This design was run with a modified .lib file in place of the original IHP SG13G2 PDK's. Gate delays, capacitances and power were changed (see the excerpt below), so these are not the results of the original IHP SG13G2. The PDK's .lef, .gds and wire RC files are unchanged.

### config.mk
export PLATFORM = ihp-sg13g2
export DESIGN_NAME = evt_count_arbiter
export DESIGN_NICKNAME = d
export VERILOG_FILES = /design/src/rtl/evt_count_arbiter.sv
export SDC_FILE = /design/constraint.sdc
export NUM_CORES = 1
export LEC_CHECK = 0
export BUFFER_PORTS_ARGS = -buffer_cell sg13g2_buf_1
export CORE_AREA = 25 25 88 91
export CTS_CLUSTER_DIAMETER = 80
export DETAILED_ROUTE_END_ITERATION = 8
export DIE_AREA = 0 0 113 116
export LIB_FILES = /design/modified/sg13g2_stdcell_typ_1p20V_25C.lib
export PLACE_DENSITY = 0.79
export SYNTH_ARGS = -nofsm -noshare
export SYNTH_HDL_FRONTEND = slang
export SYNTH_SLANG_ARGS = --single-unit
### constraint.sdc
create_clock -name clk -period 4.58 [get_ports clk]
set_input_delay 0.229 -clock clk [delete_from_list [all_inputs] [get_ports clk]]
set_output_delay 0.229 -clock clk [all_outputs]
set_load 0.05 [all_outputs]
### src/rtl/evt_count_arbiter.sv
// evt_count_arbiter: round-robin arbiter sequencing a shared event-counting engine
//   clk, rst     clock and asynchronous active-high reset
//   req          per-requester job request (level, held for the whole job)
//   x_in         per-requester event input; only the granted bit is counted
//   gnt          registered one-hot grant
//   busy         FSM not in IDLE
//   step         event count of the active job
//   done, abort  one-cycle completion / abort pulses
//   done_id      channel of the finished or aborted job, valid with done|abort
module evt_count_arbiter #(
  parameter int N_REQ   = 4,
  parameter int TERM    = 3,
  parameter int TIMEOUT = 15,
  localparam int IW = $clog2(N_REQ),
  localparam int SW = $clog2(TERM + 1),
  localparam int TW = $clog2(TIMEOUT + 1)
) (
  input  logic             clk,
  input  logic             rst,
  input  logic [N_REQ-1:0] req,
  input  logic [N_REQ-1:0] x_in,
  output logic [N_REQ-1:0] gnt,
  output logic             busy,
  output logic [SW-1:0]    step,
  output logic             done,
  output logic             abort,
  output logic [IW-1:0]    done_id
);
  localparam logic [1:0] IDLE = 2'd0;
  localparam logic [1:0] RUN  = 2'd1;
  localparam logic [1:0] DONE = 2'd2;
  logic [1:0]       state, state_n;
  logic [IW-1:0]    id, id_n, ptr, ptr_n, win, did_n;
  logic [TW-1:0]    timer, timer_n, t_inc;
  logic [SW-1:0]    step_n, s_inc;
  logic [N_REQ-1:0] gnt_n;
  logic             done_n, abort_n;
  // Descending scan so the nearest set bit after the pointer is assigned last.
  always_comb begin
    win = ptr;
    for (int i = N_REQ; i >= 1; i--)
      if (req[(int'(ptr) + i) % N_REQ]) win = IW'((int'(ptr) + i) % N_REQ);
  end
  assign t_inc = (timer == '1) ? timer : timer + 1'b1;
  assign s_inc = (step == SW'(TERM)) ? step : step + 1'b1;
  always_comb begin
    state_n = state;
    gnt_n   = gnt;
    step_n  = step;
    timer_n = timer;
    id_n    = id;
    ptr_n   = ptr;
    did_n   = done_id;
    done_n  = 1'b0;
    abort_n = 1'b0;
    case (state)
      IDLE: if (|req) begin
        state_n = RUN;
        gnt_n   = N_REQ'(1) << win;
        id_n    = win;
        ptr_n   = win;
        step_n  = '0;
        timer_n = '0;
      end
      RUN: begin
        if (!req[id] || (!x_in[id] && t_inc >= TW'(TIMEOUT))) begin
          state_n = IDLE;
          abort_n = 1'b1;
          did_n   = id;
          gnt_n   = '0;
          step_n  = '0;
          timer_n = '0;
        end else if (x_in[id]) begin
          step_n  = s_inc;
          timer_n = '0;
          if (s_inc == SW'(TERM)) begin
            state_n = DONE;
            done_n  = 1'b1;
            did_n   = id;
          end
        end else
          timer_n = t_inc;
      end
      default: begin
        state_n = IDLE;
        gnt_n   = '0;
        step_n  = '0;
      end
    endcase
  end
  always_ff @(posedge clk or posedge rst)
    if (rst) begin
      state   <= IDLE;
      gnt     <= '0;
      busy    <= 1'b0;
      step    <= '0;
      done    <= 1'b0;
      abort   <= 1'b0;
      done_id <= '0;
      id      <= '0;
      ptr     <= IW'(N_REQ - 1);
      timer   <= '0;
    end else begin
      state   <= state_n;
      gnt     <= gnt_n;
      busy    <= state_n != IDLE;
      step    <= step_n;
      done    <= done_n;
      abort   <= abort_n;
      done_id <= did_n;
      id      <= id_n;
      ptr     <= ptr_n;
      timer   <= timer_n;
    end
endmodule

### ihp-sg13g2_excerpts/config.mk
# From ihp-sg13g2/config.mk (excerpt)
# A value set with ?= is a default, which the design's own settings replace.
export DONT_USE_CELLS += \
sg13g2_lgcp_1 \
sg13g2_sighold \
sg13g2_slgcp_1 \
sg13g2_dfrbp_2
export IO_PLACER_V ?= Metal2
export IO_PLACER_H ?= Metal3
export MIN_ROUTING_LAYER    ?= Metal2
export MAX_ROUTING_LAYER    ?= Metal5
### ihp-sg13g2_excerpts/tech.lef
# From ihp-sg13g2/lef/sg13g2_tech.lef (excerpt)
LAYER Metal2
  TYPE ROUTING ;
  DIRECTION VERTICAL ;
  PITCH 0.48 ;
  WIDTH 0.20 ;
END Metal2
LAYER Metal3
  TYPE ROUTING ;
  DIRECTION HORIZONTAL ;
  PITCH 0.42 ;
  WIDTH 0.20 ;
END Metal3
LAYER Metal4
  TYPE ROUTING ;
  DIRECTION VERTICAL ;
  PITCH 0.48 ;
  WIDTH 0.20 ;
END Metal4
LAYER Metal5
  TYPE ROUTING ;
  DIRECTION HORIZONTAL ;
  PITCH 0.42 ;
  WIDTH 0.20 ;
END Metal5
# From ihp-sg13g2/lef/sg13g2_stdcell.lef (excerpt)
SITE CoreSite
  CLASS CORE ;
  SIZE 0.48 BY 3.78 ;
END CoreSite
### ihp-sg13g2_excerpts/setRC.tcl
# From ihp-sg13g2/setRC.tcl (excerpt)
# Resistance in kohm and capacitance in pF, per um of wire. Final timing uses extracted values instead.
set_layer_rc -layer Metal2 -resistance 2.53519E-03 -capacitance 1.69121E-04
set_layer_rc -layer Metal3 -resistance 1.54329E-03 -capacitance 1.82832E-04
set_layer_rc -layer Metal4 -resistance 6.31424E-04 -capacitance 1.66454E-04
set_layer_rc -layer Metal5 -resistance 6.84051E-04 -capacitance 8.57431E-05
set_wire_rc -signal -resistance 2.07259E-03 -capacitance 1.73072E-04
set_wire_rc -clock -resistance 2.48603E-03 -capacitance 1.44812E-04
### ihp-sg13g2_excerpts/modified/cells.lib
/* modified .lib: these are not the original PDK's values */
/* An excerpt, not the whole library; the values are the modified ones that the flow read. It holds,
   for a selection of cell families, the type with the most instances after synthesis of run 1. Some
   cells of the worst setup path after layout of run 1 are included. Some of that path's arcs have
   their delay table, with only the index points near the path's slews and loads. Of an arc's
   conditions, only those that set its delay on the path are kept. Further tables are examples, with
   their first few index points only. Other cells, attributes and tables are omitted. */
/* /design/modified/sg13g2_stdcell_typ_1p20V_25C.lib (modified) */
library (sg13g2_stdcell_typ_1p20V_25C) {
  delay_model : table_lookup;
  capacitive_load_unit (1,pf);
  leakage_power_unit : "1pW";
  time_unit : "1ns";
  voltage_unit : "1V";
  input_threshold_pct_fall : 50;
  input_threshold_pct_rise : 50;
  nom_voltage : 1.2;
  output_threshold_pct_fall : 50;
  output_threshold_pct_rise : 50;
  slew_lower_threshold_pct_fall : 20;
  slew_lower_threshold_pct_rise : 20;
  slew_upper_threshold_pct_fall : 80;
  slew_upper_threshold_pct_rise : 80;
  power_lut_template (POWER_7x7ds1) {
    variable_1 : input_transition_time;
    variable_2 : total_output_net_capacitance;
  }
  lu_table_template (TIMING_DELAY_7x7ds1) {
    variable_1 : input_net_transition;
    variable_2 : total_output_net_capacitance;
  }
  power_lut_template (passive_POWER_7x1ds1) {
    variable_1 : input_transition_time;
  }
  cell (sg13g2_a21oi_1) {
    area : 9.072;
    cell_leakage_power : 52.6594;
    pin (Y) {
      direction : "output";
      function : "!((A1*A2)+B1)";
      timing () {
        related_pin : "A1";
        timing_sense : negative_unate;
        timing_type : combinational;
        cell_rise (TIMING_DELAY_7x7ds1) {
          index_1 ("0.0186, 0.0966");
          index_2 ("0.001, 0.0234");
          values ( \
            "0.07834, 0.298434", \
            "0.121322, 0.352641" \
          );
        }
      }
    }
    pin (A1) {
      direction : "input";
      capacitance : 0.00343587;
      rise_capacitance : 0.00340395;
      fall_capacitance : 0.00346779;
    }
    pin (A2) {
      direction : "input";
      capacitance : 0.00347642;
      rise_capacitance : 0.00352923;
      fall_capacitance : 0.0034236;
    }
    pin (B1) {
      direction : "input";
      capacitance : 0.00328125;
      rise_capacitance : 0.00336163;
      fall_capacitance : 0.00320088;
    }
  }
  cell (sg13g2_and2_1) {
    area : 9.072;
    cell_leakage_power : 70.1811;
    pin (X) {
      direction : "output";
      function : "(A*B)";
      timing () {
        related_pin : "A";
        timing_sense : positive_unate;
        timing_type : combinational;
        cell_rise (TIMING_DELAY_7x7ds1) {
          index_1 ("0.0186, 0.0966");
          index_2 ("0.001, 0.0234, 0.039");
          values ( \
            "0.0868497, 0.176957, 0.234208", \
            "0.129018, 0.220401, 0.277552" \
          );
        }
      }
    }
    pin (A) {
      direction : "input";
      capacitance : 0.00261884;
      rise_capacitance : 0.0026207;
      fall_capacitance : 0.00261696;
    }
    pin (B) {
      direction : "input";
      capacitance : 0.0026122;
      rise_capacitance : 0.00266718;
      fall_capacitance : 0.00255722;
    }
  }
  cell (sg13g2_dfrbpq_1) {
    area : 48.9888;
    cell_leakage_power : 209.312;
    pin (Q) {
      direction : "output";
      function : "IQ";
      timing () {
        related_pin : "CLK";
        timing_sense : non_unate;
        timing_type : rising_edge;
        cell_rise (TIMING_DELAY_7x7ds1) {
          index_1 ("0.0186, 0.0966, 0.174");
          index_2 ("0.0234, 0.039");
          values ( \
            "0.259221, 0.3099", \
            "0.303851, 0.354667", \
            "0.333742, 0.384545" \
          );
        }
      }
    }
    pin (CLK) {
      direction : "input";
      capacitance : 0.00360058;
      rise_capacitance : 0.00386016;
      fall_capacitance : 0.00329775;
      internal_power () {
        rise_power (passive_POWER_7x1ds1) {
          index_1 ("0.0186, 0.0966, 0.174");
          values ( \
            "0.0115991, 0.0111935, 0.0112212" \
          );
        }
      }
    }
    pin (D) {
      direction : "input";
      capacitance : 0.00184551;
      rise_capacitance : 0.00183239;
      fall_capacitance : 0.00185864;
    }
    pin (RESET_B) {
      direction : "input";
      capacitance : 0.00661266;
      rise_capacitance : 0.00662557;
      fall_capacitance : 0.00660189;
    }
    ff (IQ,IQN) {
      clear : "RESET_B'";
      clocked_on : "CLK";
      next_state : "D";
    }
  }
  cell (sg13g2_inv_1) {
    area : 5.4432;
    cell_leakage_power : 44.7323;
    pin (Y) {
      direction : "output";
      function : "!(A)";
      timing () {
        related_pin : "A";
        timing_sense : negative_unate;
        timing_type : combinational;
        cell_rise (TIMING_DELAY_7x7ds1) {
          index_1 ("0.0186, 0.0966");
          index_2 ("0.001, 0.0234");
          values ( \
            "0.0300245, 0.123949", \
            "0.0581568, 0.185973" \
          );
        }
      }
    }
    pin (A) {
      direction : "input";
      capacitance : 0.00283878;
      rise_capacitance : 0.00289001;
      fall_capacitance : 0.00278755;
    }
  }
  cell (sg13g2_mux2_1) {
    area : 18.144;
    cell_leakage_power : 118.243;
    pin (X) {
      direction : "output";
      function : "(!S*A0)+(S*A1)";
      timing () {
        related_pin : "S";
        timing_sense : negative_unate;
        timing_type : combinational;
        when : "(A0 * !A1)";
        cell_rise (TIMING_DELAY_7x7ds1) {
          index_1 ("0.0186, 0.0966, 0.174, 0.3294");
          index_2 ("0.001, 0.0234");
          values ( \
            "0.171032, 0.27351", \
            "0.220317, 0.322949", \
            "0.250968, 0.353562", \
            "0.294473, 0.397161" \
          );
        }
      }
      internal_power () {
        related_pin : "S";
        rise_power (POWER_7x7ds1) {
          index_1 ("0.0186, 0.0966");
          index_2 ("0.001, 0.0234");
          values ( \
            "0.0115275, 0.0120109", \
            "0.0114115, 0.0118703" \
          );
        }
      }
    }
    pin (A0) {
      direction : "input";
      capacitance : 0.00328105;
      rise_capacitance : 0.00333115;
      fall_capacitance : 0.00323093;
    }
    pin (A1) {
      direction : "input";
      capacitance : 0.00340384;
      rise_capacitance : 0.00345374;
      fall_capacitance : 0.00335394;
    }
    pin (S) {
      direction : "input";
      capacitance : 0.00595937;
      rise_capacitance : 0.00601398;
      fall_capacitance : 0.00590476;
    }
  }
  cell (sg13g2_mux4_1) {
    area : 38.1024;
    pin (X) {
      direction : "output";
      function : "(A0*(!S0*!S1))+(A1*(S0*!S1))+(A2*(!S0*S1))+(A3*(S0*S1))";
      timing () {
        related_pin : "S0";
        timing_sense : negative_unate;
        timing_type : combinational;
        when : "(A2 * !A3 * S1)";
        cell_fall (TIMING_DELAY_7x7ds1) {
          index_1 ("0.0966, 0.174, 0.3294");
          index_2 ("0.001, 0.0234, 0.039");
          values ( \
            "0.346953, 0.466542, 0.526236", \
            "0.384334, 0.503792, 0.562838", \
            "0.439335, 0.558511, 0.617317" \
          );
        }
      }
    }
    pin (A0) {
      direction : "input";
      capacitance : 0.00328323;
      rise_capacitance : 0.00333454;
      fall_capacitance : 0.00323193;
    }
    pin (A1) {
      direction : "input";
      capacitance : 0.00325649;
      rise_capacitance : 0.00330465;
      fall_capacitance : 0.00320835;
    }
    pin (A2) {
      direction : "input";
      capacitance : 0.00328164;
      rise_capacitance : 0.0033309;
      fall_capacitance : 0.00323237;
    }
    pin (A3) {
      direction : "input";
      capacitance : 0.00335452;
      rise_capacitance : 0.0034024;
      fall_capacitance : 0.00330662;
    }
    pin (S0) {
      direction : "input";
      capacitance : 0.00973356;
      rise_capacitance : 0.0116002;
      fall_capacitance : 0.00786694;
    }
    pin (S1) {
      direction : "input";
      capacitance : 0.0059213;
      rise_capacitance : 0.00598649;
      fall_capacitance : 0.0058561;
    }
  }
  cell (sg13g2_nand2_1) {
    area : 7.2576;
    cell_leakage_power : 66.6214;
    pin (Y) {
      direction : "output";
      function : "!(A*B)";
    }
    pin (A) {
      direction : "input";
      capacitance : 0.00297251;
      rise_capacitance : 0.00301547;
      fall_capacitance : 0.00292955;
    }
    pin (B) {
      direction : "input";
      capacitance : 0.00306746;
      rise_capacitance : 0.00318891;
      fall_capacitance : 0.00294601;
    }
  }
  cell (sg13g2_nand2_2) {
    area : 10.8864;
    pin (Y) {
      direction : "output";
      function : "!(A*B)";
      timing () {
        related_pin : "A";
        timing_sense : negative_unate;
        timing_type : combinational;
        cell_fall (TIMING_DELAY_7x7ds1) {
          index_1 ("0.0186, 0.0966");
          index_2 ("0.001, 0.0468");
          values ( \
            "0.0388626, 0.179882", \
            "0.0681299, 0.237839" \
          );
        }
      }
    }
    pin (A) {
      direction : "input";
      capacitance : 0.00575937;
      rise_capacitance : 0.00585475;
      fall_capacitance : 0.005664;
    }
    pin (B) {
      direction : "input";
      capacitance : 0.00588452;
      rise_capacitance : 0.00613088;
      fall_capacitance : 0.00563817;
    }
  }
  cell (sg13g2_nand2b_2) {
    area : 14.5152;
    pin (Y) {
      direction : "output";
      function : "!(!A_N*B)";
      timing () {
        related_pin : "B";
        timing_sense : negative_unate;
        timing_type : combinational;
        cell_rise (TIMING_DELAY_7x7ds1) {
          index_1 ("0.0186, 0.0966, 0.174, 0.3294");
          index_2 ("0.001, 0.0468, 0.078");
          values ( \
            "0.0283409, 0.121113, 0.181737", \
            "0.0541328, 0.180925, 0.243673", \
            "0.0666784, 0.227924, 0.298206", \
            "0.0816299, 0.301171, 0.389677" \
          );
        }
      }
    }
    pin (A_N) {
      direction : "input";
      capacitance : 0.00226567;
      rise_capacitance : 0.00229905;
      fall_capacitance : 0.0022323;
    }
    pin (B) {
      direction : "input";
      capacitance : 0.00578413;
      rise_capacitance : 0.00587963;
      fall_capacitance : 0.00568863;
    }
  }
  cell (sg13g2_nor2_1) {
    area : 7.2576;
    cell_leakage_power : 49.7541;
    pin (Y) {
      direction : "output";
      function : "!(A+B)";
      timing () {
        related_pin : "A";
        timing_sense : negative_unate;
        timing_type : combinational;
        cell_rise (TIMING_DELAY_7x7ds1) {
          index_1 ("0.0186, 0.0966, 0.174");
          index_2 ("0.001, 0.0234, 0.039");
          values ( \
            "0.060405, 0.249, 0.378282", \
            "0.0944793, 0.293818, 0.423534", \
            "0.112994, 0.332922, 0.464293" \
          );
        }
      }
    }
    pin (A) {
      direction : "input";
      capacitance : 0.0040441;
      rise_capacitance : 0.0040062;
      fall_capacitance : 0.00408201;
    }
    pin (B) {
      direction : "input";
      capacitance : 0.00388235;
      rise_capacitance : 0.00398038;
      fall_capacitance : 0.0037843;
    }
  }
  cell (sg13g2_o21ai_1) {
    area : 9.072;
    cell_leakage_power : 83.5824;
    pin (Y) {
      direction : "output";
      function : "!((A1+A2)*B1)";
      timing () {
        related_pin : "A1";
        timing_sense : negative_unate;
        timing_type : combinational;
        cell_rise (TIMING_DELAY_7x7ds1) {
          index_1 ("0.0186, 0.0966, 0.174");
          index_2 ("0.001, 0.0234, 0.039");
          values ( \
            "0.0701836, 0.234808, 0.347533", \
            "0.100116, 0.268834, 0.381856", \
            "0.119578, 0.297953, 0.411389" \
          );
        }
      }
      internal_power () {
        related_pin : "B1";
        rise_power (POWER_7x7ds1) {
          index_1 ("0.0186, 0.0966, 0.174");
          index_2 ("0.001, 0.0234, 0.039");
          values ( \
            "0.00148448, 0.00193465, 0.00192797", \
            "0.00135005, 0.00172776, 0.00176192", \
            "0.00148002, 0.00160096, 0.00172048" \
          );
        }
      }
    }
    pin (A1) {
      direction : "input";
      capacitance : 0.00387728;
      rise_capacitance : 0.00398381;
      fall_capacitance : 0.00377076;
    }
    pin (A2) {
      direction : "input";
      capacitance : 0.00384169;
      rise_capacitance : 0.00405667;
      fall_capacitance : 0.00362671;
    }
    pin (B1) {
      direction : "input";
      capacitance : 0.00369107;
      rise_capacitance : 0.00379456;
      fall_capacitance : 0.00358759;
    }
  }
  cell (sg13g2_or2_1) {
    area : 9.072;
    cell_leakage_power : 48.2559;
    pin (X) {
      direction : "output";
      function : "(A+B)";
      timing () {
        related_pin : "B";
        timing_sense : positive_unate;
        timing_type : combinational;
        cell_fall (TIMING_DELAY_7x7ds1) {
          index_1 ("0.0186, 0.0966, 0.174, 0.3294");
          index_2 ("0.001, 0.0234, 0.039");
          values ( \
            "0.140207, 0.245796, 0.304241", \
            "0.192303, 0.299302, 0.358277", \
            "0.229251, 0.338721, 0.398075", \
            "0.283151, 0.397541, 0.457256" \
          );
        }
      }
    }
    pin (A) {
      direction : "input";
      capacitance : 0.00278969;
      rise_capacitance : 0.00277901;
      fall_capacitance : 0.00280035;
    }
    pin (B) {
      direction : "input";
      capacitance : 0.00259575;
      rise_capacitance : 0.00265432;
      fall_capacitance : 0.00253716;
    }
  }
  cell (sg13g2_xor2_1) {
    area : 14.5152;
    cell_leakage_power : 85.0158;
    pin (X) {
      direction : "output";
      function : "(A^B)";
      timing () {
        related_pin : "A";
        timing_sense : non_unate;
        timing_type : combinational;
        cell_rise (TIMING_DELAY_7x7ds1) {
          index_1 ("0.0186, 0.0966");
          index_2 ("0.001, 0.0234, 0.039");
          values ( \
            "0.115103, 0.373707, 0.550825", \
            "0.171186, 0.438583, 0.616277" \
          );
        }
      }
    }
    pin (A) {
      direction : "input";
      capacitance : 0.00810083;
      rise_capacitance : 0.00819725;
      fall_capacitance : 0.0080044;
    }
    pin (B) {
      direction : "input";
      capacitance : 0.00724121;
      rise_capacitance : 0.00735565;
      fall_capacitance : 0.00712677;
    }
  }
}
Results with the modified .lib:
# After elaboration in Yosys (flattened, before gate mapping)
# Index checks and enable logic that the tools add are counted.
# totals
ff_bits	21
input_bits	10
output_inout_bits	11
word_cells	100
# classes
n_addsub	6
order_cmp	6
n_eq_ne	7
shift	1
muxes	47
bitwise	4
reduce_logical	19
# ops
operator	n
2-bit two-way mux	15
4-bit two-way mux	6
3-bit by 4-bit < comparator with 1-bit output, second input constant	4
1-bit two-way mux	16
4-bit one-hot mux with 2 select lines	2
1-bit binary-select mux with 2-bit select	6
2-bit one-hot mux with 2 select lines	2
2-bit AND reduction	4
2-bit nonzero test	4
2-bit OR reduction	4
2-bit by 1-bit adder with 2-bit output, second input constant	3
2-bit adder, second input constant	2
4-bit by 1-bit adder with 4-bit output, second input constant	1
1-bit AND, first input constant	4
2-bit equality test, second input constant	2
4-bit equality test, second input constant	1
4-bit >= comparator, second input constant	1
2-bit inequality test, second input constant	2
4-bit OR reduction	1
1-bit by 2-bit << shifter with 4-bit output, first input constant	1
2-bit by 3-bit < comparator with 1-bit output, second input constant	1
3-bit inequality test, second input constant	1
3-bit AND reduction	1
2-bit by 1-bit equality test with 1-bit output, second input constant	1
4 further kinds	5

# Logic depth before layout (Yosys ltp)
# Gate-level depths: netlist of run 1.
# logic_depth
word_depth	13
depth_mapped	5

# Worst setup path before layout of run 1
# No wires, ideal clock.
# synth_path
kind	reg-to-reg
startpoint	reg id[0]
endpoint	reg gnt[0]
setup_time_ns	0.150
arrival_time_ns	1.392
path_slack_ns	3.038
path_stages_with_launch	6
cell_sequence	dfrbpq_1 > mux4_1 > or2_1 > nand2b_2 > nand2_2 > mux2_1
# synth_between
elab_chain_len	7
word_cells_on_any_way	10
cone_classes	1 x eq/ne; 4 x mux; 5 x reduce/logical
# synth_lines
item	line_no	text
start: declaration	33	logic [IW-1:0] id, id_n, ptr, ptr_n, win, did_n;
start signal: assignment	111	id <= id_n;
1-bit binary-select mux with 2-bit select	66	if (!req[id] || (!x_in[id] && t_inc >= TW'(TIMEOUT))) begin
1-bit two-way mux (not written as such)	66	
1-bit logical NOT	66	
1-bit logical AND	66	
1-bit logical OR (*)	66	
2-bit inequality test (no source line) (*)	n/a	
2-bit AND reduction (no source line) (*)	n/a	
end signal: assignment	105	gnt <= gnt_n;
end: declaration	22	output logic [N_REQ-1:0] gnt,
# Every way passes the cells marked *; elsewhere a longest branch is shown, timed or not. The select of a mux whose other input is x is not followed.
# A chain may end at the register's enable or synchronous reset.

# Final worst setup path of run 1
# Same ends and word-level chain as after synthesis.

# Use of the excerpt's cells after synthesis of run 1
# synth_cells_by_type
lib_cell	n	total_area_um2
dfrbpq_1	20	979.8
o21ai_1	15	136.1
nand2_1	10	72.6
and2_1	7	63.5
inv_1	6	32.7
mux2_1	5	90.7
nor2_1	5	36.3
or2_1	4	36.3
nand2_2	3	32.7
a21oi_1	3	27.2
mux4_1	2	76.2
nand2b_2	1	14.5
xor2_1	1	14.5
other types (13)	27	297.5
all cells	109	1910.5

# Cell delays on the worst setup path of the routed design of run 1
# Loads are pin plus wire capacitance. Wire resistance can move a delay away from a plain table lookup.
# layout_launch
kind	reg-to-reg
launch_clock_arrival_ns	0.4497
# layout_path_arcs
lib_cell	pins	edges	wire_delay_in_ns	in_slew_ns	fanout	output_load_pF	cell_delay_ns
dfrbpq_1	CLK -> Q	rise -> rise	0.0000	0.1461	4	0.0321	0.3508
mux4_1	S0 -> X	rise -> fall	0.0010	0.1590	5	0.0206	0.4816
or2_1	B -> X	fall -> fall	0.0002	0.1433	3	0.0199	0.3059
nand2b_2	B -> Y	fall -> rise	0.0002	0.1307	4	0.0194	0.1164
nand2_2	A -> Y	rise -> fall	0.0002	0.0933	4	0.0244	0.1529
mux2_1	S -> X	fall -> rise	0.0003	0.1365	1	0.0045	0.2519
# layout_path_end
arrival_time_ns	2.1112
required_ns	4.8863
path_slack_ns	2.7751

Results with the modified .lib:
==> reports/results.txt, run 1 <==
total track usage: 3.90%
drt wl/cell: 24.9 um
Fin Hold WS: 286 ps
TritonCTS clock tree: done
largest net degree at the start of global routing: 9
DRC: 0
CTS Sinks: 20
Final nets: 149
CTS resizes: 0
status: finished, final reports clean
Post-DP HPWL: 2.84 mm
static leakage: 56.5 nW
Slew HR: 81.8%
worst skew pair latency: 450 ps
Min-Delay Path Class: primary input to async pin
syn_area_per_cell: 17.5 um2
RePlAce Congestion: 0.499
CP Class: flip-flop to flip-flop
FP Rows: 17
share of cells above drive strength 1: 9.49%
n_diodes: 0
Post-Route WL: 3.41 mm
Final Power: 0.000704 W
clk buf depth: 2
Crit. End Element: flip-flop
RSZ-0062 raised after global routing: false
final std cell area, no fill: 2120 um2
GRT overflow: 0
max-fanout violation count: 0
Initial Util: 47.6%
critical path launch point type: flip-flop
Yosys cell types: 26
CTS root buffer: buf_2
sequential share of the synthesized area: 51.3%
via count: 872
Hold Vio Cnt, Final: 0
Max Cap Violations: 0
io pins: 21
final setup fails: 0
# Taps: 0
DIE HEIGHT: 116 um
Worst IR Drop VDD: 0.00404 V
Post-DP Area: 2080 um2
CP Data Required Time: 4890 ps
vias per cell: 6.36
Pre-antenna DRT Iters: 4
die area: 13,100 um2
CTS H-tree depth: 2
gate count of the mapped netlist: 109
global-route wire length before repair: 5.57 mm
syn nets: 119
CTS Hold Buffers Added: 0
post-layout min period: 1800 ps
Period Utilization, post-route: 39.4%
placeable core region: 4010 um2
Die W: 113 um
Ys Warns: 1
Placed Cells: 132
CP Cell Sequence: mux4_1 -> or2_1 -> nand2b_2 -> nand2_2 -> mux2_1
drt initial violations: 91
total CTS buffers: 5
setup tns final: 0 ps
Worst-Margin Slew: 457 ps
Worst Path Arrival: 2110 ps
FF+latch count, synth: 20
Power Dens Cells: 332 nW/um2
Slew Viols, Final: 0
post-CTS repair timing setup buffer count: 0
final non-filler cell total: 137
Achievable Freq: 0.554 GHz
crit path max fanout: 5
Register-to-Register Path Depth: 5
area grow syn2layout: 11.1%
slowest CP cell: mux4_1
clk_skew: 23.9 ps
Clock transition at path regs: 150 ps
Routed Antenna Nets: 0
vias in the first global route: 872
ys flop type: dfrbpq_1
synthesized cell area: 1910 um2
max incr delay on CP: 480 ps
initial antenna violation count: 0
I/O Buffers: 20
==> worst paths after layout <==
check | from | end | slack (ps)
worst max-delay path | id[0] | gnt[0] | 2780
worst min-delay path | rst | timer[0] | 290
worst max register to register | id[0] | gnt[0] | 2780
worst min register to register | gnt[3] | gnt[3] | 380
max in group asynchronous | rst | done | 3210
min in group clk | gnt[3] | gnt[3] | 380
==> state kept, by name (all words and copies together) (netlist names), 2 cells and up <==
signal	count
id	2
timer	4
done_id	2
gnt	4
ptr	2
step	2
==> area by class of cell <==
cell class / count / area, um2
Timing Repair Buffer: 23 / 167
Clock buffer: 5 / 45.4
Sequential cell: 20 / 980
Inverter: 6 / 32.7
Multi-Input combinational cell: 83 / 898
Fill cell: 227 / 1890
==> cells in the mapped netlist, types with 3 or more instances <==
cell type | instances | area share, %
a21oi_1 | 3 | 1.4
and2_1 | 7 | 3.3
dfrbpq_1 | 20 | 51
inv_1 | 6 | 1.7
mux2_1 | 5 | 4.7
nand2_1 | 10 | 3.8
nand2_2 | 3 | 1.7
nand2b_1 | 3 | 1.4
nand3_1 | 7 | 3.3
nor2_1 | 5 | 1.9
nor2b_1 | 4 | 1.9
o21ai_1 | 15 | 7.1
or2_1 | 4 | 1.9
==> metrics by stage <==
stage	utilization, %	worst slack (ps)
6_report	52.9	2780
5_1_grt	52.9	2680
4_1_cts	52.9	2770
3_5_place_dp	51.8	2660
3_3_place_gp	51.8	2740
2_1_floorplan	-	3040
==> cell usage in the layout, fill, tap and decap left out <==
cell type / n
buf_2: 5
nand4_1: 1
nor2_1: 5
or2_1: 4
mux2_2: 1
nand2_1: 10
nand2b_2: 1
a21oi_1: 3
mux2_1: 5
or3_1: 1
nor2b_2: 1
buf_1: 23
a21o_1: 1
nor2b_1: 4
and3_1: 2
nor4_2: 1
nor3_1: 2
o21ai_1: 15
inv_1: 6
dfrbpq_1: 20
a22oi_1: 2
and2_1: 7
a21oi_2: 1
nand2_2: 3
nand2b_1: 3
xor2_1: 1
mux4_1: 2
nand3_1: 7
==> cell families (layout without fill, tap and decap cells) <==
group,after synthesis,after routing,share of synthesized area [%]
compound gates,22,22,11.1
xor+xnor,1,1,0.760
buf+inv,6,34,1.71
flops,20,20,51.3
mux,8,8,9.78
simple gates,52,52,25.4
==> critical path, delay by kind of cell (launching register included) <==
| family | cells | cell delay, ps |
|---|---|---|
| DFF | 1 | 350 |
| muxes | 2 | 730 |
| and+or+nand+nor | 3 | 580 |
==> power breakdown <==
group          internal [W]  switching, W
logic              0.000107      0.000162
clock network     0.0000172     0.0000418
registers          0.000335     0.0000409
==> routing by layer <==
metal   wire [um]  global-route usage [%]
Metal2       1970                    10.1
Metal3       1370                    5.91
Metal4         73                       0
Metal5          0                       0
Power figures use the tool's default switching activity.
==> run 2, diff against run 1 <==
Settings changed: CORE_AREA 25 25 88 91 to default, CORE_MARGIN from default to 25, CORE_UTILIZATION from default to 49, DIE_AREA 0 0 113 116 to default, PLACE_DENSITY 0.79 to 0.82.
Clock period 4.58 ns to 1.65 ns, I/O delays scaled along.
Results with the modified .lib:
==> reports/results.txt, run 2 (synthesized netlist as in run 1, its figures left out) <==
RSZ-0062 raised after global routing: true
Placement Setup Slack: -96.1 ps (-2760 ps)
failing checks: setup timing
Slew HR: 82.5% (+0.68 points)
clk buf depth: 2 (unchanged)
Routed Antenna Nets: 0 (unchanged)
Post-Route WL: 3.54 mm (+3.7%)
area grow syn2layout: 16.8%
Post-DP Area: 2120 um2 (+2.2%)
vias per cell: 6.14 (-3.5%)
crit path max fanout: 5 (unchanged)
vias in the first global route: 878 (+0.69%)
final worst-path setup slack: -63.6 ps (-2840 ps)
n_diodes: 0 (unchanged)
CP Class: flip-flop to flip-flop
Min-Delay Path Class: primary input to async pin
critical path depth: 5 (unchanged)
Slew Viols, Final: 0 (unchanged)
RePlAce Congestion: 0.482 (-3.4%)
global-route wire length before repair: 5.34 mm (-4.1%)
TritonCTS clock tree: done
drt wl/cell: 23.7 um (-4.7%)
commonest non-fill, non-tap cell in the layout: buf_1
Clock transition at path regs: 130 ps (-20 ps)
Critical path buffers and inverters: 0 (unchanged)
Metal2 WL: 1.96 mm (-0.30%)
Metal4 Routed Length: 95 um (+30%)
CP endpoint: done_id[0]
Crit. End Element: flip-flop
FP Rows: 16 (-1)
Placed Cells: 137 (+3.8%)
CP Data Required Time: 1980 ps (-2910 ps)
status: finished with violations
final std cell area, no fill: 2230 um2 (+5.1%)
die area: 12,600 um2 (-3.5%)
initial antenna violation count: 0 (unchanged)
uppermost layer routed: Metal5
I/O Buffers: 20 (unchanged)
reg2reg start: id[0]
critical path launch point type: flip-flop
worst r2r dst: done_id[0]
Max Cap Violations: 0 (unchanged)
max incr delay on CP: 400 ps (-80 ps)
GRT overflow: 0 (unchanged)
Worst IR Drop VDD: 0.00532 V (+32%)
DIE HEIGHT: 112 um (-3.1%)
post-layout min period: 1710 ps (-91.2 ps)
slowest CP cell: mux4_1
Die W: 112 um (-0.50%)
Fin Hold WS: 144 ps (-142 ps)
Top delay family on crit path: multiplexers
most frequent cells in the layout: 32 x buf_1, 18 x dfrbpq_1, 15 x o21ai_1
final setup fails: 4 (+4)
Worst-Margin Slew: 440 ps (-17.1 ps)
CP Cell Sequence: mux4_1 -> or2_1 -> nand2_2 -> o21ai_1 -> mux2_1
Post-DP HPWL: 2.63 mm (-7.4%)
Pre-antenna DRT Iters: 4 (unchanged)
Register-to-Register Path Depth: 5 (unchanged)
static leakage: 47.1 nW (-16%)
Crit. Startpoint: id[0]
total CTS buffers: 5 (unchanged)
drt initial violations: 107 (+18%)
via count: 915 (+4.9%)
CTS root buffer: buf_2
# Taps: 0 (unchanged)
largest registers: gnt: 4 flops, timer: 4 flops
Achievable Freq: 0.584 GHz (+5.3%)
max-fanout violation count: 0 (unchanged)
Power Dens Cells: 907 nW/um2 (+170%)
CTS H-tree depth: 2 (unchanged)
CTS Sinks: 20 (unchanged)
worst skew pair latency: 440 ps (about the same)
final non-filler cell total: 149 (+8.8%)
Worst Path Arrival: 2040 ps (-70 ps)
io pins: 21 (unchanged)
share of cells above drive strength 1: 13.4% (+3.9 points)
# fillers: 199 (-12%)
Period Utilization, post-route: 104% (+64 points)
clk_skew: 2.89 ps (-21.0 ps)
DRC: 0 (unchanged)
total track usage: 3.99% (+0.096 points)
DR WL Metal3: 1.46 mm (+6.7%)
R2R setup slack: -60 ps (-2840 ps)
largest net degree at the start of global routing: 9 (unchanged)
Initial Util: 51.0% (+3.4 points)
CTS Hold Buffers Added: 0 (unchanged)
Final nets: 161 (+8.1%)
placeable core region: 3740 um2 (-6.6%)
Hold Vio Cnt, Final: 0 (unchanged)
-- run 2: cell count changes in the layout (fill, tap and decap cells not counted), moves of 2 or more --
cell,before,now
buf_1,23,32
buf_2,5,7
dfrbpq_2,0,2
dfrbpq_1,20,18
-- run 2: layout make-up --
class / count / area (um2) / share of cell area (%)
inverter: 6 / 32.7 / 1.46
sequential: 20 / 983 / 44.1
clock buffer: 5 / 45.4 / 2.03
multi-input combinational: 83 / 905 / 40.6
timing repair buffer: 35 / 265 / 11.9
-- run 2: worst min-delay path by stage --
| stage | slack (ps) | endpoint | start |
|---|---|---|---|
| 4_1_cts | 130 | busy | rst |
| 3_5_place_dp | 340 | gnt[1] | gnt[1] |
| 2_1_floorplan | 390 | abort | abort |
| 3_3_place_gp | 350 | gnt[3] | gnt[3] |
| 5_1_grt | 110 | step[1] | rst |
| 6_report | 140 | step[1] | rst |
-- run 2: stage by stage --
step	TNS [ps]	util (%)	power, W
floorplan	0	-	0.00165
global placement	-230	56.7	0.00180
detailed placement	-402	56.7	0.00182
CTS	-124	58.8	0.00200
global route	-605	59.6	0.00214
finish	-166	59.6	0.00202
-- run 2: where the power goes --
group	switching, W	internal, W
registers	0.000108	0.000936
clock network	0.000117	0.0000478
logic	0.000482	0.000334
-- run 2: timing repair --
| action | CTS | global route |
|---|---|---|
| setup buffers | 4 | 3 |
| setup endpoints to repair | 9 | 11 |
| pin swaps | 3 | 8 |
| gates resized for setup | 2 | 3 |
-- run 2: routing by layer --
| metal | global-route usage [%] | up-vias |
|---|---|---|
| Metal3 | 5.83 | 18 |
| Metal2 | 10.7 | 414 |
| Metal5 | 0 | - |
| Metal4 | 0 | 2 |
| Metal1 | - | 481 |
==> run 3, diff against run 2 <==
Settings changed: PLACE_DENSITY 0.82 to 0.76.
Results with the modified .lib:
==> reports/results.txt, run 3 (synthesized netlist as in run 1, its figures left out) <==
Worst Path Arrival: 2030 ps (about the same)
Worst IR Drop VDD: 0.00571 V (+7.4%)
Top delay family on crit path: simple AND/OR/NAND/NOR gates
CP Data Required Time: 1960 ps (-20 ps)
Post-Route WL: 3.55 mm (+0.42%)
Power Dens Cells: 901 nW/um2 (-0.68%)
RSZ-0062 raised after global routing: true
placeable core region: 3740 um2 (unchanged)
DRC: 0 (unchanged)
final worst-path setup slack: -70.0 ps (-6.33 ps)
Register-to-Register Path Depth: 5 (unchanged)
Crit. Startpoint: ptr[0]
clk buf depth: 2 (unchanged)
Slew HR: 82.6% (+0.13 points)
Critical path buffers and inverters: 0 (unchanged)
drt initial violations: 89 (-17%)
vias per cell: 6.01 (-2.1%)
Routed Antenna Nets: 0 (unchanged)
Hold Vio Cnt, Final: 0 (unchanged)
n_diodes: 0 (unchanged)
reg2reg start: ptr[0]
Min-Delay Path Class: primary input to async pin
final setup fails: 2 (-2)
Initial Util: 51.0% (unchanged)
RePlAce Congestion: 0.496 (+2.9%)
slowest CP cell: dfrbpq_1
total CTS buffers: 5 (unchanged)
vias in the first global route: 920 (+4.8%)
max incr delay on CP: 360 ps (-40 ps)
Post-DP HPWL: 2.76 mm (+4.7%)
total track usage: 4.19% (+0.20 points)
area grow syn2layout: 18.5%
crit path max fanout: 7 (+2)
share of cells above drive strength 1: 15.3% (+1.9 points)
CP Cell Sequence: xor2_1 -> a22oi_1 -> nor2b_2 -> nor3_1 -> mux2_1
largest net degree at the start of global routing: 9 (unchanged)
Pre-antenna DRT Iters: 4 (unchanged)
final non-filler cell total: 150 (+0.67%)
Crit. End Element: flip-flop
Metal4 Routed Length: 110 um (+16%)
CTS Sinks: 20 (unchanged)
drt wl/cell: 23.7 um (-0.25%)
CP Class: flip-flop to flip-flop
DIE HEIGHT: 112 um (unchanged)
CTS Hold Buffers Added: 0 (unchanged)
Final nets: 162 (+0.62%)
critical path depth: 5 (unchanged)
DR WL Metal3: 1.53 mm (+4.4%)
largest registers: gnt: 4 flops, timer: 4 flops
GRT overflow: 0 (unchanged)
most frequent cells in the layout: 32 x buf_1, 18 x dfrbpq_1, 15 x o21ai_1
max-fanout violation count: 0 (unchanged)
Max Cap Violations: 0 (unchanged)
Period Utilization, post-route: 104% (+0.38 points)
Sequential Power Share: 51.1% (-0.5 points)
CP endpoint: gnt[2]
I/O Buffers: 20 (unchanged)
# Taps: 0 (unchanged)
critical path launch point type: flip-flop
worst skew pair latency: 450 ps (about the same)
die area: 12,600 um2 (unchanged)
Die W: 112 um (unchanged)
Worst-Margin Slew: 436 ps (-3.26 ps)
global-route wire length before repair: 5.66 mm (+5.9%)
initial antenna violation count: 0 (unchanged)
Int Pwr: 0.00133 W (+0.67%)
clk_skew: 8.03 ps (+5.13 ps)
io pins: 21 (unchanged)
worst r2r dst: gnt[2]
status: finished with violations
setup tns final: -107 ps (+59.2 ps)
Placement Setup Slack: -117 ps (-21.3 ps)
# fillers: 208 (+4.5%)
Clock transition at path regs: 130 ps (about the same)
Clock power frac: 8.0% (-0.2 points)
R2R setup slack: -70 ps (about the same)
logic gate share of total power: 41.0% (+0.7 points)
static leakage: 46.5 nW (-1.3%)
P_sw: 0.000715 W (+0.98%)
via count: 902 (-1.4%)
Metal2 WL: 1.91 mm (-2.4%)
FP Rows: 16 (unchanged)
post-layout min period: 1720 ps (+6.33 ps)
failing checks: setup timing
commonest non-fill, non-tap cell in the layout: buf_1
Slew Viols, Final: 0 (unchanged)
Achievable Freq: 0.581 GHz (-0.37%)
TritonCTS clock tree: done
CTS root buffer: buf_2
Placed Cells: 137 (unchanged)
CTS H-tree depth: 2 (unchanged)
Sw Ratio: 35.0% (+0.070 points)
==> run 3: changes by cell type in the layout (fill, tap and decap cells not counted), sizes merged <==
cell | previous run | this run
buf | 40 | 41
==> run 3: metal layers <==
layer / part of all wire [%] / up-vias / GRT usage [%]
Metal1: - / 482 / -
Metal3: 43 / 17 / 6.58
Metal2: 54 / 403 / 10.5
Metal5: 0 / - / 0
Metal4: 3.1 / 0 / 0.152
==> run 3: through the flow <==
step | util [%] | power (W) | area, um2 | hold slack [ps]
after floorplan | - | 0.00165 | 1910 | 386
after global placement | 57.1 | 0.00181 | 2140 | 345
after detailed placement | 57.1 | 0.00183 | 2140 | 347
after CTS | 59.4 | 0.00201 | 2230 | 239
after global routing | 60.5 | 0.00216 | 2260 | 260
final | 60.5 | 0.00204 | 2260 | 237
==> run 3: what timing repair did <==
item                       CTS  global route
setup buffers                5             3
pin swaps                    2             5
setup endpoints to repair    8            13
gates resized for setup      3             5
==> run 3: power groups by stage <==
stage	combinational, W	clock, W	sequential, W
floorplan	0.000458	0	0.00119
global placement	0.000755	0	0.00105
detailed placement	0.000764	0	0.00107
CTS	0.000806	0.000166	0.00104
global route	0.000917	0.000185	0.00106
finish	0.000836	0.000162	0.00104
==> run 3: how the worst min path moves through the flow <==
stage,from,end,slack (ps),depth (start not counted)
global placement,gnt[3],gnt[3],350,2
CTS,rst,gnt[3],240,2
global route,rst,busy,260,2
finish,rst,gnt[3],240,2
detailed placement,gnt[3],gnt[3],350,2
floorplan,abort,abort,390,0
==> run 3: cell type report <==
| cell class | instances | area (um2) | area share, % |
|---|---|---|---|
| clock buffer | 5 | 45.4 | 2.00 |
| inverter | 6 | 32.7 | 1.44 |
| multi-input combinational | 83 | 914 | 40.4 |
| sequential | 20 | 983 | 43.4 |
| timing repair buffer | 36 | 288 | 12.7 |
